File: config.mk
export PLATFORM = asap7
export DESIGN_NAME = sdram_arbiter_flat
export DESIGN_NICKNAME = d
export VERILOG_FILES = /design/src/rtl/sdram_arbiter_if.sv /design/src/rtl/sdram_arbiter.sv /design/src/flat_wrapper.sv
export SDC_FILE = /design/constraint.sdc
export NUM_CORES = 1
export LEC_CHECK = 0
export BUFFER_PORTS_ARGS = -buffer_cell BUFx2_ASAP7_75t_R
export CAP_MARGIN = 20
export CORE_UTILIZATION = 53
export CORNER = TC
export CTS_CLUSTER_SIZE = 16
export DETAILED_ROUTE_END_ITERATION = 10
export PLACE_DENSITY_LB_ADDON = 0.15
export SLEW_MARGIN = 40
export SYNTH_ARGS = -nofsm -noshare
export SYNTH_HDL_FRONTEND = slang
export SYNTH_SLANG_ARGS = --single-unit
File: constraint.sdc
# times in ps, capacitances in fF
create_clock -name clk -period 330 [get_ports clk]
set_input_delay 66 -clock clk [delete_from_list [all_inputs] [get_ports clk]]
set_output_delay 66 -clock clk [all_outputs]
set_load 2 [all_outputs]
File: src/rtl/sdram_arbiter_if.sv
// rtl/sdram_arbiter_if.sv - SDRAM controller command/beat port shared by arbiter and controller
interface sdram_arbiter_if;
    logic [1:0]  sdr_cmd;
    logic [17:0] sdr_addr;
    logic [1:0]  sdr_ack;
    logic        sdr_rd_valid;
    logic        sdr_wr_valid;
    logic [15:0] sdr_dout;

    modport master (
        output sdr_cmd,
        output sdr_addr,
        input  sdr_ack,
        input  sdr_rd_valid,
        input  sdr_wr_valid,
        input  sdr_dout
    );

    modport slave (
        input  sdr_cmd,
        input  sdr_addr,
        output sdr_ack,
        output sdr_rd_valid,
        output sdr_wr_valid,
        output sdr_dout
    );
endinterface

File: src/rtl/sdram_arbiter.sv
// rtl/sdram_arbiter.sv - one-burst-at-a-time SDRAM port scheduler for video refill, write-back and line fill
module sdram_arbiter #(
    parameter logic [14:0] VID_BASE    = 15'h6FF8,
    parameter int          VID_BLOCKS  = 3072,
    parameter int          CACHE_BEATS = 128,
    parameter int          VID_BEATS   = 16
) (
    input  logic                  clk,
    input  logic                  rst,
    input  logic                  vid_low,
    input  logic                  wb_req,
    input  logic                  fill_req,
    input  logic [11:0]           wb_line,
    input  logic [11:0]           fill_line,
    input  logic                  frame_start,
    sdram_arbiter_if.master       sdr,
    output logic                  cache_we,
    output logic                  cache_re,
    output logic [31:0]           vq_data,
    output logic                  vq_we,
    output logic                  busy
);

    localparam logic [1:0] ST_IDLE = 2'd0;
    localparam logic [1:0] ST_CMD  = 2'd1;
    localparam logic [1:0] ST_DATA = 2'd2;

    localparam logic [1:0] CMD_NOP   = 2'b00;
    localparam logic [1:0] CMD_WR    = 2'b01;
    localparam logic [1:0] CMD_RD32  = 2'b10;
    localparam logic [1:0] CMD_RD256 = 2'b11;

    localparam logic [11:0] PTR_LAST   = 12'(VID_BLOCKS - 1);
    localparam logic [7:0]  CACHE_LAST = 8'(CACHE_BEATS - 1);
    localparam logic [7:0]  VID_LAST   = 8'(VID_BEATS - 1);

    logic [1:0]  state;
    logic [1:0]  op;
    logic [7:0]  cnt;
    logic [11:0] ptr;
    logic        pend;
    logic        phase;
    logic [15:0] low_half;

    logic [11:0] ptr_eff;
    logic [14:0] vid_block;
    logic [17:0] vid_addr;
    logic        in_data;
    logic        rd_beat;
    logic        wr_beat;
    logic        beat;
    logic [7:0]  beat_last;
    logic        accept;

    // A pending frame restart takes effect before this IDLE cycle's grant.
    assign ptr_eff   = pend ? 12'd0 : ptr;
    assign vid_block = VID_BASE + {3'b000, ~ptr_eff[11:2], ptr_eff[1:0]};
    assign vid_addr  = {vid_block, 3'b000};

    assign in_data   = (state == ST_DATA);
    assign rd_beat   = in_data & sdr.sdr_rd_valid;
    assign wr_beat   = in_data & sdr.sdr_wr_valid;
    assign beat      = (op == CMD_WR) ? wr_beat : rd_beat;
    assign beat_last = (op == CMD_RD32) ? VID_LAST : CACHE_LAST;
    assign accept    = (state == ST_CMD) && (sdr.sdr_ack != 2'b00);

    assign cache_we  = rd_beat & (op == CMD_RD256);
    assign cache_re  = wr_beat & (op == CMD_WR);
    assign busy      = (state != ST_IDLE);

    always_ff @(posedge clk or negedge rst) begin
        if (!rst) begin
            state        <= ST_IDLE;
            op           <= CMD_NOP;
            cnt          <= 8'd0;
            sdr.sdr_cmd  <= CMD_NOP;
            sdr.sdr_addr <= 18'd0;
        end else begin
            case (state)
                ST_IDLE: begin
                    // Write-back outranks fill so a dirty victim leaves before its line is refilled.
                    if (vid_low) begin
                        op           <= CMD_RD32;
                        sdr.sdr_cmd  <= CMD_RD32;
                        sdr.sdr_addr <= vid_addr;
                        state        <= ST_CMD;
                    end else if (wb_req) begin
                        op           <= CMD_WR;
                        sdr.sdr_cmd  <= CMD_WR;
                        sdr.sdr_addr <= {wb_line, 6'b000000};
                        state        <= ST_CMD;
                    end else if (fill_req) begin
                        op           <= CMD_RD256;
                        sdr.sdr_cmd  <= CMD_RD256;
                        sdr.sdr_addr <= {fill_line, 6'b000000};
                        state        <= ST_CMD;
                    end else begin
                        sdr.sdr_cmd  <= CMD_NOP;
                    end
                end
                ST_CMD: begin
                    if (accept) begin
                        sdr.sdr_cmd <= CMD_NOP;
                        cnt         <= 8'd0;
                        state       <= ST_DATA;
                    end
                end
                ST_DATA: begin
                    if (beat) begin
                        cnt <= cnt + 8'd1;
                        if (cnt == beat_last) begin
                            state <= ST_IDLE;
                        end
                    end
                end
                default: begin
                    state       <= ST_IDLE;
                    sdr.sdr_cmd <= CMD_NOP;
                end
            endcase
        end
    end

    always_ff @(posedge clk or negedge rst) begin
        if (!rst) begin
            ptr  <= 12'd0;
            pend <= 1'b0;
        end else begin
            pend <= frame_start | (pend & (state != ST_IDLE));
            if ((state == ST_IDLE) && pend) begin
                ptr <= 12'd0;
            end else if (accept && (op == CMD_RD32)) begin
                ptr <= (ptr == PTR_LAST) ? 12'd0 : ptr + 12'd1;
            end
        end
    end

    // Video beats pair up little-end first; the odd beat completes a 32-bit word.
    always_ff @(posedge clk or negedge rst) begin
        if (!rst) begin
            phase    <= 1'b0;
            low_half <= 16'd0;
            vq_data  <= 32'd0;
            vq_we    <= 1'b0;
        end else begin
            vq_we <= 1'b0;
            if (accept) begin
                phase <= 1'b0;
            end else if (rd_beat && (op == CMD_RD32)) begin
                if (!phase) begin
                    low_half <= sdr.sdr_dout;
                end else begin
                    vq_data <= {sdr.sdr_dout, low_half};
                    vq_we   <= 1'b1;
                end
                phase <= ~phase;
            end
        end
    end

endmodule

File: src/flat_wrapper.sv
// flat-port wrapper written by rule: the top's interface ports become plain ports
module sdram_arbiter_flat 
#(
    parameter logic [14:0] VID_BASE    = 15'h6FF8,
    parameter int          VID_BLOCKS  = 3072,
    parameter int          CACHE_BEATS = 128,
    parameter int          VID_BEATS   = 16
)
  (clk, rst, vid_low, wb_req, fill_req, wb_line, fill_line, frame_start, cache_we, cache_re, vq_data, vq_we, busy, sdr_sdr_cmd, sdr_sdr_addr, sdr_sdr_ack, sdr_sdr_rd_valid, sdr_sdr_wr_valid, sdr_sdr_dout);
  sdram_arbiter_if sdr_i ();
  input  logic clk;
  input  logic rst;
  input  logic vid_low;
  input  logic wb_req;
  input  logic fill_req;
  input  logic [11:0] wb_line;
  input  logic [11:0] fill_line;
  input  logic frame_start;
  output logic cache_we;
  output logic cache_re;
  output logic [31:0] vq_data;
  output logic vq_we;
  output logic busy;
  output wire logic [$bits(sdr_i.sdr_cmd)-1:0] sdr_sdr_cmd;
  output wire logic [$bits(sdr_i.sdr_addr)-1:0] sdr_sdr_addr;
  input wire logic [$bits(sdr_i.sdr_ack)-1:0] sdr_sdr_ack;
  input wire logic [$bits(sdr_i.sdr_rd_valid)-1:0] sdr_sdr_rd_valid;
  input wire logic [$bits(sdr_i.sdr_wr_valid)-1:0] sdr_sdr_wr_valid;
  input wire logic [$bits(sdr_i.sdr_dout)-1:0] sdr_sdr_dout;
  assign sdr_sdr_cmd = sdr_i.sdr_cmd;
  assign sdr_sdr_addr = sdr_i.sdr_addr;
  assign sdr_i.sdr_ack = sdr_sdr_ack;
  assign sdr_i.sdr_rd_valid = sdr_sdr_rd_valid;
  assign sdr_i.sdr_wr_valid = sdr_sdr_wr_valid;
  assign sdr_i.sdr_dout = sdr_sdr_dout;
  sdram_arbiter #(.VID_BASE(VID_BASE), .VID_BLOCKS(VID_BLOCKS), .CACHE_BEATS(CACHE_BEATS), .VID_BEATS(VID_BEATS)) u_core (.clk(clk), .rst(rst), .vid_low(vid_low), .wb_req(wb_req), .fill_req(fill_req), .wb_line(wb_line), .fill_line(fill_line), .frame_start(frame_start), .sdr(sdr_i), .cache_we(cache_we), .cache_re(cache_re), .vq_data(vq_data), .vq_we(vq_we), .busy(busy));
endmodule
==> impl_metrics.tcl, run 1 <==
set metrics [dict create \
    status "completed" \
    p_comb_share_pct 43.1 \
    mostFrequentLayoutCells "BUFx2, DFFASRHQNx1, TIEHIx1, INVx1, AO21x1" \
    grt_usage_pct 9.29 \
    slew_violations 0 \
    io_buffers 102 \
    cp_data_required_time_ps 264 \
    timing.rr.end "u_core.vq_data[27]" \
    crit_arrival_ps 250 \
    tns_ps 0 \
    layout_commonest_cell "BUFx2" \
    power.internal_mw 0.832 \
    cts_tree "done" \
    first_pass_iters 3 \
    ant_nets 0 \
    path_cells "AND2x2 -> INVx1 -> BUFx2" \
    ir_drop_mv 4.98 \
    reg2reg_from "u_core.op[1]" \
    p_clk_share_pct 15.0 \
    cts_buffer_depth 2 \
    synthAdderAreaFrac_pct 0 \
    routed_wl_mm 1.34 \
    rsz0062_at_grt "no" \
    ios 106 \
    fp.dieArea_um2 179 \
    wl_per_cell_um 1.78 \
    crit_path_start_kind "flop" \
    synth_compound_area_share_pct 19.0 \
    grt_max_degree 49 \
    reg2reg_depth 5 \
    slew_headroom_pct 49.5 \
    gp_congestion 0.524 \
    syn-cell-area_um2 68.7 \
    path_class "reg2out" \
    dieWidth_um 13.4 \
    synth-xor-area-share_pct 2.34 \
    max_slew.worst_pin.slew_ps 161 \
    coreArea_um2 126 \
    cts_made_buffers 9 \
    synth_cells 475 \
    vias_per_cell 6.48 \
    sequentialPowerShare_pct 41.8 \
    dp_hpwl_mm 1.01 \
    drive_gt1_share_pct 36.2 \
    nFillCells 711 \
    hold_violations 0 \
    power_density_nw_per_um2 15900 \
    power.total_mw 1.31 \
    cpMaxStageDelayCell "DFFASRHQNx1" \
    cpLargestDelayFamily "flip-flops" \
    cts.reportedPaths.clkPinSlew_ps 27 \
    drt_iter0_drc 162 \
    reg2reg_setup_slack_ps 30 \
    cts_resized 0 \
    end_kind "output port" \
    timing.critical_path.buf_inv 2 \
    ys_seq_area_share_pct 50.8 \
    rows 41 \
    fin_crit_ps 316 \
    hold_ws_ps 4.17 \
    clock_skew_ps 4.27 \
    power.switching_mw 0.481 \
    dp_cells 737 \
    clock_latency_ps 66 \
    die_h_um 13.4 \
    cts-root-buf "BUFx4" \
    maxCapViolCount 0 \
    yosysTopAreaCell "DFFASRHQNx1" \
    netlist.area_leader.share_pct 50.8 \
    ys_async_sr_fraction_pct 100 \
    timing.fmax_mhz 3160 \
    via_count 4883 \
    drc 0 \
    crit_fanout 9 \
    yosysWarnings 1 \
    synthFlopType "DFFASRHQNx1" \
    synth-simple-area-share_pct 18.5 \
    grt_pass1_wl_mm 2.14 \
    yosysUniqueCellTypes 35 \
    hp-class "in2async" \
    syn2layout_area_growth_pct 20.5 \
    clock-sinks 92 \
    p_leak_nw 57.4 \
    finalNetCount 717 \
    start_util_pct 54.7 \
    switching_share_pct 36.6 \
    cts_max_level 3 \
    ys_top_cells_by_area "DFFASRHQNx1, AO21x1, INVx1, AND2x2, OA21x2" \
    synth_area_per_cell_um2 0.145 \
    crit_path_max_incr_delay_ps 85 \
    final_cells 754 \
    overflow 0 \
    fin_crit_sh_pct 95.8 \
    diodes 0 \
    synth_comb_area_leader "compound AO/OA/AOI/OAI gates" \
    ys_ff_latch 92 \
    finalSetupViolCount 0 \
    grt_pass1_vias 4608 \
]
how the worst max path moves through the flow:
| stage | start | endpoint | slack [ps] | depth (start not counted) |
|---|---|---|---|---|
| after floorplan | u_core.op[0] | u_core.vq_data[23] | 43 | 8 |
| after global placement | sdr_sdr_ack[0] | u_core.ptr[9] | 31 | 6 |
| after detailed placement | sdr_sdr_ack[0] | u_core.ptr[9] | 26 | 6 |
| after CTS | u_core.state[1] | cache_we | 6 | 4 |
| after global routing | u_core.state[0] | busy | 3 | 3 |
| final | u_core.state[0] | busy | 14 | 3 |
cells in the mapped netlist (3+ instances only):
cell type    count
XNOR2x2          8
OA21x2          26
AND3x1          10
AO21x2          16
BUFx2           18
INVx1           77
OA211x2         14
AOI22x1          3
AND2x2          35
NOR2x1          23
AO21x1          47
OR3x1           14
OAI22x1          3
DFFASRHQNx1     92
OR2x2            7
OAI21x1         14
BUFx12f          4
OR4x1           11
NAND2x1         27
AND4x1           7
through the flow:
stage / utilization, % / setup slack (ps) / cell area (um^2)
2_1_floorplan: - / 42.7 / 72.7
5_1_grt: 65.9 / 2.87 / 82.7
6_report: 65.9 / 13.8 / 82.7
3_5_place_dp: 64.4 / 25.6 / 80.9
3_3_place_gp: 64.4 / 31.2 / 80.9
4_1_cts: 65.8 / 5.69 / 82.7
registers in the layout, summed over array words and instances (netlist names), 2 cells and up:
name,cells
u_core.vq_data,32
u_core.low_half,16
u_core.sdr.sdr_addr,15
u_core.ptr,12
u_core.cnt,8
u_core.op,2
u_core.sdr.sdr_cmd,2
u_core.state,2
cell families (layout without fill, tap and decap cells):
family / Yosys count / after routing
compound gates: 127 / 127
other cells: 2 / 95
xor+xnor: 10 / 10
buf+inv: 105 / 209
simple gates: 139 / 139
flops: 92 / 92
cell type report:
class	instances	area [um^2]	area share [%]
timing repair buffer	114	8.68	10.5
multi-input combinational	276	27.3	33.0
tap	82	2.39	2.89
clock buffer	12	1.37	1.66
inverter	79	3.56	4.30
sequential	92	34.9	42.1
clock inverter	4	0.379	0.458
tie	95	4.16	5.02
power by group through the flow:
stage	clock network (mW)	registers [mW]	logic (mW)
floorplan	0	0.550	0.421
finish	0.197	0.549	0.566
detailed placement	0	0.560	0.565
global placement	0	0.558	0.560
global route	0.210	0.557	0.596
CTS	0.199	0.551	0.568
layer usage:
layer	share of wire [%]	wire length, um	track usage, %
M2	35	469	20.6
M5	5.2	70	4.08
M7	0	0	0
M4	10	137	3.34
M3	49	664	18.1
M6	0	0	0
what timing repair did:
item,CTS,global route
hold buffers,0,0
endpoints found under the hold margin,0,0
setup endpoints to repair,0,1
setup buffers,0,1
No activity file was read; power rests on OpenSTA's default activity.
==> run 2: changes to the inputs <==
--- a/config.mk
+++ b/config.mk
@@ -11,6 +11,7 @@
 export CORNER = TC
 export CTS_CLUSTER_SIZE = 16
 export DETAILED_ROUTE_END_ITERATION = 10
+export HOLD_SLACK_MARGIN = 12.0
 export PLACE_DENSITY_LB_ADDON = 0.15
 export SLEW_MARGIN = 40
 export SYNTH_ARGS = -nofsm -noshare
==> run 2 against run 1 <==
  * Maximum frequency is 0.21% lower
  * Total power hardly changed
  * Critical endpoint unchanged
  * Clock skew is 0.41 ps higher
  * Clock power hardly changed
==> impl_metrics.tcl, run 2 (same netlist as run 1, synthesis figures left out) <==
set metrics [dict create \
    switching_share_pct 36.6 \
    max_slew.worst_pin.slew_ps 164 \
    mostFrequentLayoutCells "BUFx2, DFFASRHQNx1, TIEHIx1, INVx1, AO21x1" \
    fin_crit_ps 317 \
    top_register "u_core.vq_data" \
    m2Wirelength_um 468 \
    finalSetupViolCount 0 \
    slew_violations 0 \
    cts_resized 0 \
    rows 41 \
    pre_cts_slack_ps 25.6 \
    setup_ws_ps 13.1 \
    clock-sinks 92 \
    wl_per_cell_um 1.78 \
    crit_fanout 9 \
    power_density_nw_per_um2 15800 \
    cts-root-buf "BUFx4" \
    largestRegisters "u_core.vq_data x32, u_core.low_half x16, u_core.sdr.sdr_addr x15" \
    io_buffers 102 \
    routed_wl_mm 1.35 \
    cp_data_required_time_ps 264 \
    drt_iter0_drc 157 \
    cts_tree "done" \
    syn2layout_area_growth_pct 20.7 \
    cts_max_level 3 \
    end_kind "output port" \
    dp_cells 737 \
    cpLargestDelayFamily "flip-flops" \
    first_pass_iters 3 \
    crit_path_max_incr_delay_ps 86 \
    ant_nets 0 \
    final_cells 756 \
    multi_input_area_um2 27.3 \
    wl_m3_um 667 \
    timing.fmax_mhz 3160 \
    ir_drop_mv 4.99 \
    reg2reg_setup_slack_ps 31 \
    p_clk_share_pct 15.0 \
    regArea_um2 34.9 \
    via_count 4928 \
    maxCapViolCount 0 \
    grt_usage_pct 9.29 \
    nFillCells 708 \
    finalNetCount 719 \
    p_leak_nw 57.5 \
    coreArea_um2 126 \
    power.switching_mw 0.481 \
    largest_register_ffs 32 \
    layout_commonest_cell "BUFx2" \
    fin_area_um2 82.9 \
    clock_latency_ps 67 \
    ios 106 \
    p_comb_share_pct 43.1 \
    cts.reportedPaths.clkPinSlew_ps 28 \
    grt_pass1_wl_mm 2.14 \
    cts_buffer_depth 2 \
    fin_crit_sh_pct 96.0 \
    cts_made_buffers 9 \
    timing.critical_path.buf_inv 2 \
    grt_pass1_vias 4611 \
    grt_max_degree 49 \
    hold_violations 0 \
    dieWidth_um 13.4 \
    wl_m4_um 137 \
    drive_gt1_share_pct 36.4 \
    gp_congestion 0.524 \
    slew_headroom_pct 48.8 \
    rsz0062_at_grt "no" \
    die_h_um 13.4 \
    hp-class "in2reg" \
    power.internal_mw 0.832 \
    dp_hpwl_mm 1.01 \
    tns_ps 0 \
    utilization_pct 66.0 \
    clock_skew_ps 4.67 \
    crit_path_start_kind "flop" \
    start_util_pct 54.7 \
    fp.dieArea_um2 179 \
    sequentialPowerShare_pct 41.8 \
    drc 0 \
    path_class "reg2out" \
    path_cells "AND2x2 -> INVx1 -> BUFx2" \
    crit_arrival_ps 251 \
    cpMaxStageDelayCell "DFFASRHQNx1" \
    place_area_um2 80.9 \
    overflow 0 \
    vias_per_cell 6.52 \
    diodes 0 \
    status "completed" \
]
[run 2: metal layers]
layer	GRT usage, %	share of wire (%)	up-vias
M1	-	-	1837
M2	20.6	35	2675
M3	18.1	50	343
M4	3.37	10	73
M5	4.08	5.3	0
M6	0	0	0
M7	0	0	-
[run 2: power by group through the flow]
stage,sequential (mW),combinational [mW],clock (mW)
finish,0.549,0.566,0.197
global route,0.557,0.597,0.210
CTS,0.551,0.568,0.199
detailed placement,0.560,0.565,0
global placement,0.558,0.560,0
floorplan,0.550,0.421,0
[run 2: worst register-to-register path, stage by stage, from the launching register on]
cell and delay, ps:
DFFASRHQNx1 85, OR5x2 72, OR2x6 34, INVx6 25, AND2x2 51, AO21x2 16
[run 2: cell type report]
class,instances,share of cell area [%]
tap,82,2.88
inverter,79,4.29
clock buffer,12,1.65
clock inverter,4,0.457
timing repair buffer,116,10.6
sequential,92,42.1
multi-input combinational,276,33.0
tie,95,5.01
[run 2: stage by stage]
| step | power [mW] | hold slack (ps) |
|---|---|---|
| 2_1_floorplan | 0.971 | 44.8 |
| 3_3_place_gp | 1.12 | 57.0 |
| 3_5_place_dp | 1.13 | 57.6 |
| 4_1_cts | 1.32 | 14.0 |
| 5_1_grt | 1.36 | 12.1 |
| 6_report | 1.31 | 17.2 |
[run 2: final timing paths]
kind / start / end / cells after the start
min reg2reg: u_core.sdr.sdr_addr[3] / u_core.sdr.sdr_addr[3] / 1
min: sdr_sdr_dout[2] / u_core.low_half[2] / 2
max: u_core.state[0] / busy / 3
min in group asynchronous: rst / u_core.vq_data[10] / 2
max reg2reg: u_core.op[1] / u_core.vq_data[27] / 5
max in group asynchronous: rst / u_core.cnt[0] / 3
[run 2: timing repair]
item,4_1_cts,5_1_grt
setup buffers,0,1
endpoints found under the hold margin,2,1
setup endpoints to repair,0,1
hold buffers,1,1
==> run 3: changes to the inputs <==
--- a/config.mk
+++ b/config.mk
@@ -13,6 +13,7 @@
 export DETAILED_ROUTE_END_ITERATION = 10
 export HOLD_SLACK_MARGIN = 12.0
 export PLACE_DENSITY_LB_ADDON = 0.15
+export RECOVER_POWER = 25
 export SLEW_MARGIN = 40
 export SYNTH_ARGS = -nofsm -noshare
 export SYNTH_HDL_FRONTEND = slang
==> run 3 against run 2 <==
  * Global-route usage is the same
  * Highest routed layer unchanged
  * Critical endpoint unchanged
  * Final cell count is the same
  * Register-to-register slack is essentially flat
  * Core utilization shrank 0.13 points
  * Critical path type unchanged
  * Largest cell class unchanged
  * Clock skew grew 0.11 ps
  * Maximum frequency is essentially flat
  * Total power is essentially flat
  * Die area is the same
==> impl_metrics.tcl, run 3 (same netlist as run 1, synthesis figures left out) <==
set metrics [dict create \
    via_count 4894 \
    power.total_mw 1.31 \
    slew_headroom_pct 33.3 \
    syn2layout_area_growth_pct 20.5 \
    use_m2_pct 20.6 \
    ios 106 \
    layout_commonest_cell "BUFx2" \
    cp_data_required_time_ps 264 \
    crit_fanout 9 \
    grtUsagem3_pct 18.1 \
    end_kind "output port" \
    overflow 0 \
    io_buffers 102 \
    die_h_um 13.4 \
    top_register "u_core.vq_data" \
    hp-class "in2reg" \
    routed_wl_mm 1.35 \
    drt_iter0_drc 150 \
    rows 41 \
    grt_pass1_wl_mm 2.14 \
    fin_crit_ps 317 \
    grt_usage_pct 9.29 \
    coreArea_um2 126 \
    power_density_nw_per_um2 15900 \
    clock_skew_ps 4.79 \
    slew_violations 0 \
    diodes 0 \
    start_util_pct 54.7 \
    cts.reportedPaths.clkPinSlew_ps 29 \
    crit_path_start_kind "flop" \
    cts_max_level 3 \
    min_from "sdr_sdr_dout[2]" \
    first_pass_iters 3 \
    sequentialPowerShare_pct 41.9 \
    wl_per_cell_um 1.78 \
    dieWidth_um 13.4 \
    largestRegisters "u_core.vq_data x32, u_core.low_half x16, u_core.sdr.sdr_addr x15" \
    mostFrequentLayoutCells "BUFx2, DFFASRHQNx1, TIEHIx1, INVx1, AO21x1" \
    largest_register_ffs 32 \
    tns_ps 0 \
    crit_path_start "u_core.state[0]" \
    path_cells "AND2x2 -> INVx1 -> BUFx2" \
    cts-root-buf "BUFx4" \
    clock_latency_ps 66 \
    crit_arrival_ps 251 \
    power.internal_mw 0.831 \
    grtUsagem4_pct 3.37 \
    dp_hpwl_mm 1.01 \
    ant_nets 0 \
    grt_pass1_vias 4611 \
    grt.busiest_layer "M2" \
    ir_drop_mv 4.99 \
    fin_crit_sh_pct 96.0 \
    switching_share_pct 36.6 \
    reg2reg_from "u_core.op[1]" \
    crit_path_max_incr_delay_ps 86 \
    maxCapViolCount 0 \
    p_comb_share_pct 43.1 \
    fp.dieArea_um2 179 \
    path_class "reg2out" \
    rsz0062_at_grt "no" \
    p_clk_share_pct 15.0 \
    drive_gt1_share_pct 36.4 \
    gp_congestion 0.524 \
    hold_violations 0 \
    timing.fmax_mhz 3160 \
    finalNetCount 719 \
    p_leak_nw 57.2 \
    grt_max_degree 49 \
    cts_buffer_depth 2 \
    finalSetupViolCount 0 \
    max_slew.worst_pin.slew_ps 213 \
    cts_made_buffers 9 \
    status "completed" \
    cpMaxStageDelayCell "DFFASRHQNx1" \
    clock-sinks 92 \
    cts_tree "done" \
    drc 0 \
    vias_per_cell 6.47 \
    power.switching_mw 0.481 \
]
[run 3: changes by cell type in the layout (fill, tap and decap cells not counted)]
cell | before | now
BUFx3 | 11 | 9
BUFx2 | 104 | 107
BUFx10 | 2 | 1
[run 3: per-stage QoR]
step,instance area [um^2],hold WS [ps],worst slack (ps),utilization [%],instances
finish,82.7,16.3,13.1,65.9,756
global route,82.7,12.1,2.87,65.9,756
CTS,82.7,14.0,5.69,65.9,754
detailed placement,80.9,57.6,25.6,64.4,737
global placement,80.9,57.0,31.2,64.4,737
floorplan,72.7,44.8,42.7,-,568
[run 3: worst paths after layout]
check	to	slack, ps	cells past startpoint
max	busy	13	3
min	u_core.low_half[2]	16	2
max reg2reg	u_core.vq_data[27]	30	5
min reg2reg	u_core.sdr.sdr_addr[3]	56	1
max in group asynchronous	u_core.cnt[0]	135	3
min in group asynchronous	u_core.vq_data[10]	35	2
[run 3: power by group through the flow]
stage	sequential, mW	clock (mW)	combinational, mW
3_5_place_dp	0.560	0	0.565
4_1_cts	0.551	0.199	0.568
6_report	0.549	0.197	0.566
2_1_floorplan	0.550	0	0.421
5_1_grt	0.557	0.210	0.596
3_3_place_gp	0.558	0	0.560
[run 3: layout make-up]
cell class                 instances  area, um^2
multi-input combinational        276        27.3
tie                               95        4.16
clock inverter                     4       0.379
sequential                        92        34.9
timing repair buffer             116        8.66
fill                             710        42.8
tap                               82        2.39
clock buffer                      12        1.37
inverter                          79        3.56
[run 3: critical path: cells and delay by family, from the launching register on]
family                 cells  cell delay (ps)
and+or+nand+nor            1               48
DFF                        1               86
buffers and inverters      2               49
[run 3: metal layers]
metal	wire [um]	share of wire, %
M5	71	5.3
M4	138	10
M2	468	35
M7	0	0
M3	667	50
M6	0	0
[run 3: what timing repair did]
| item | 4_1_cts | 5_1_grt |
|---|---|---|
| endpoints found under the setup margin | 0 | 1 |
| resized for setup | 0 | 0 |
| hold buffers | 1 | 1 |
| setup buffers | 0 | 1 |
| hold endpoints to repair | 2 | 1 |
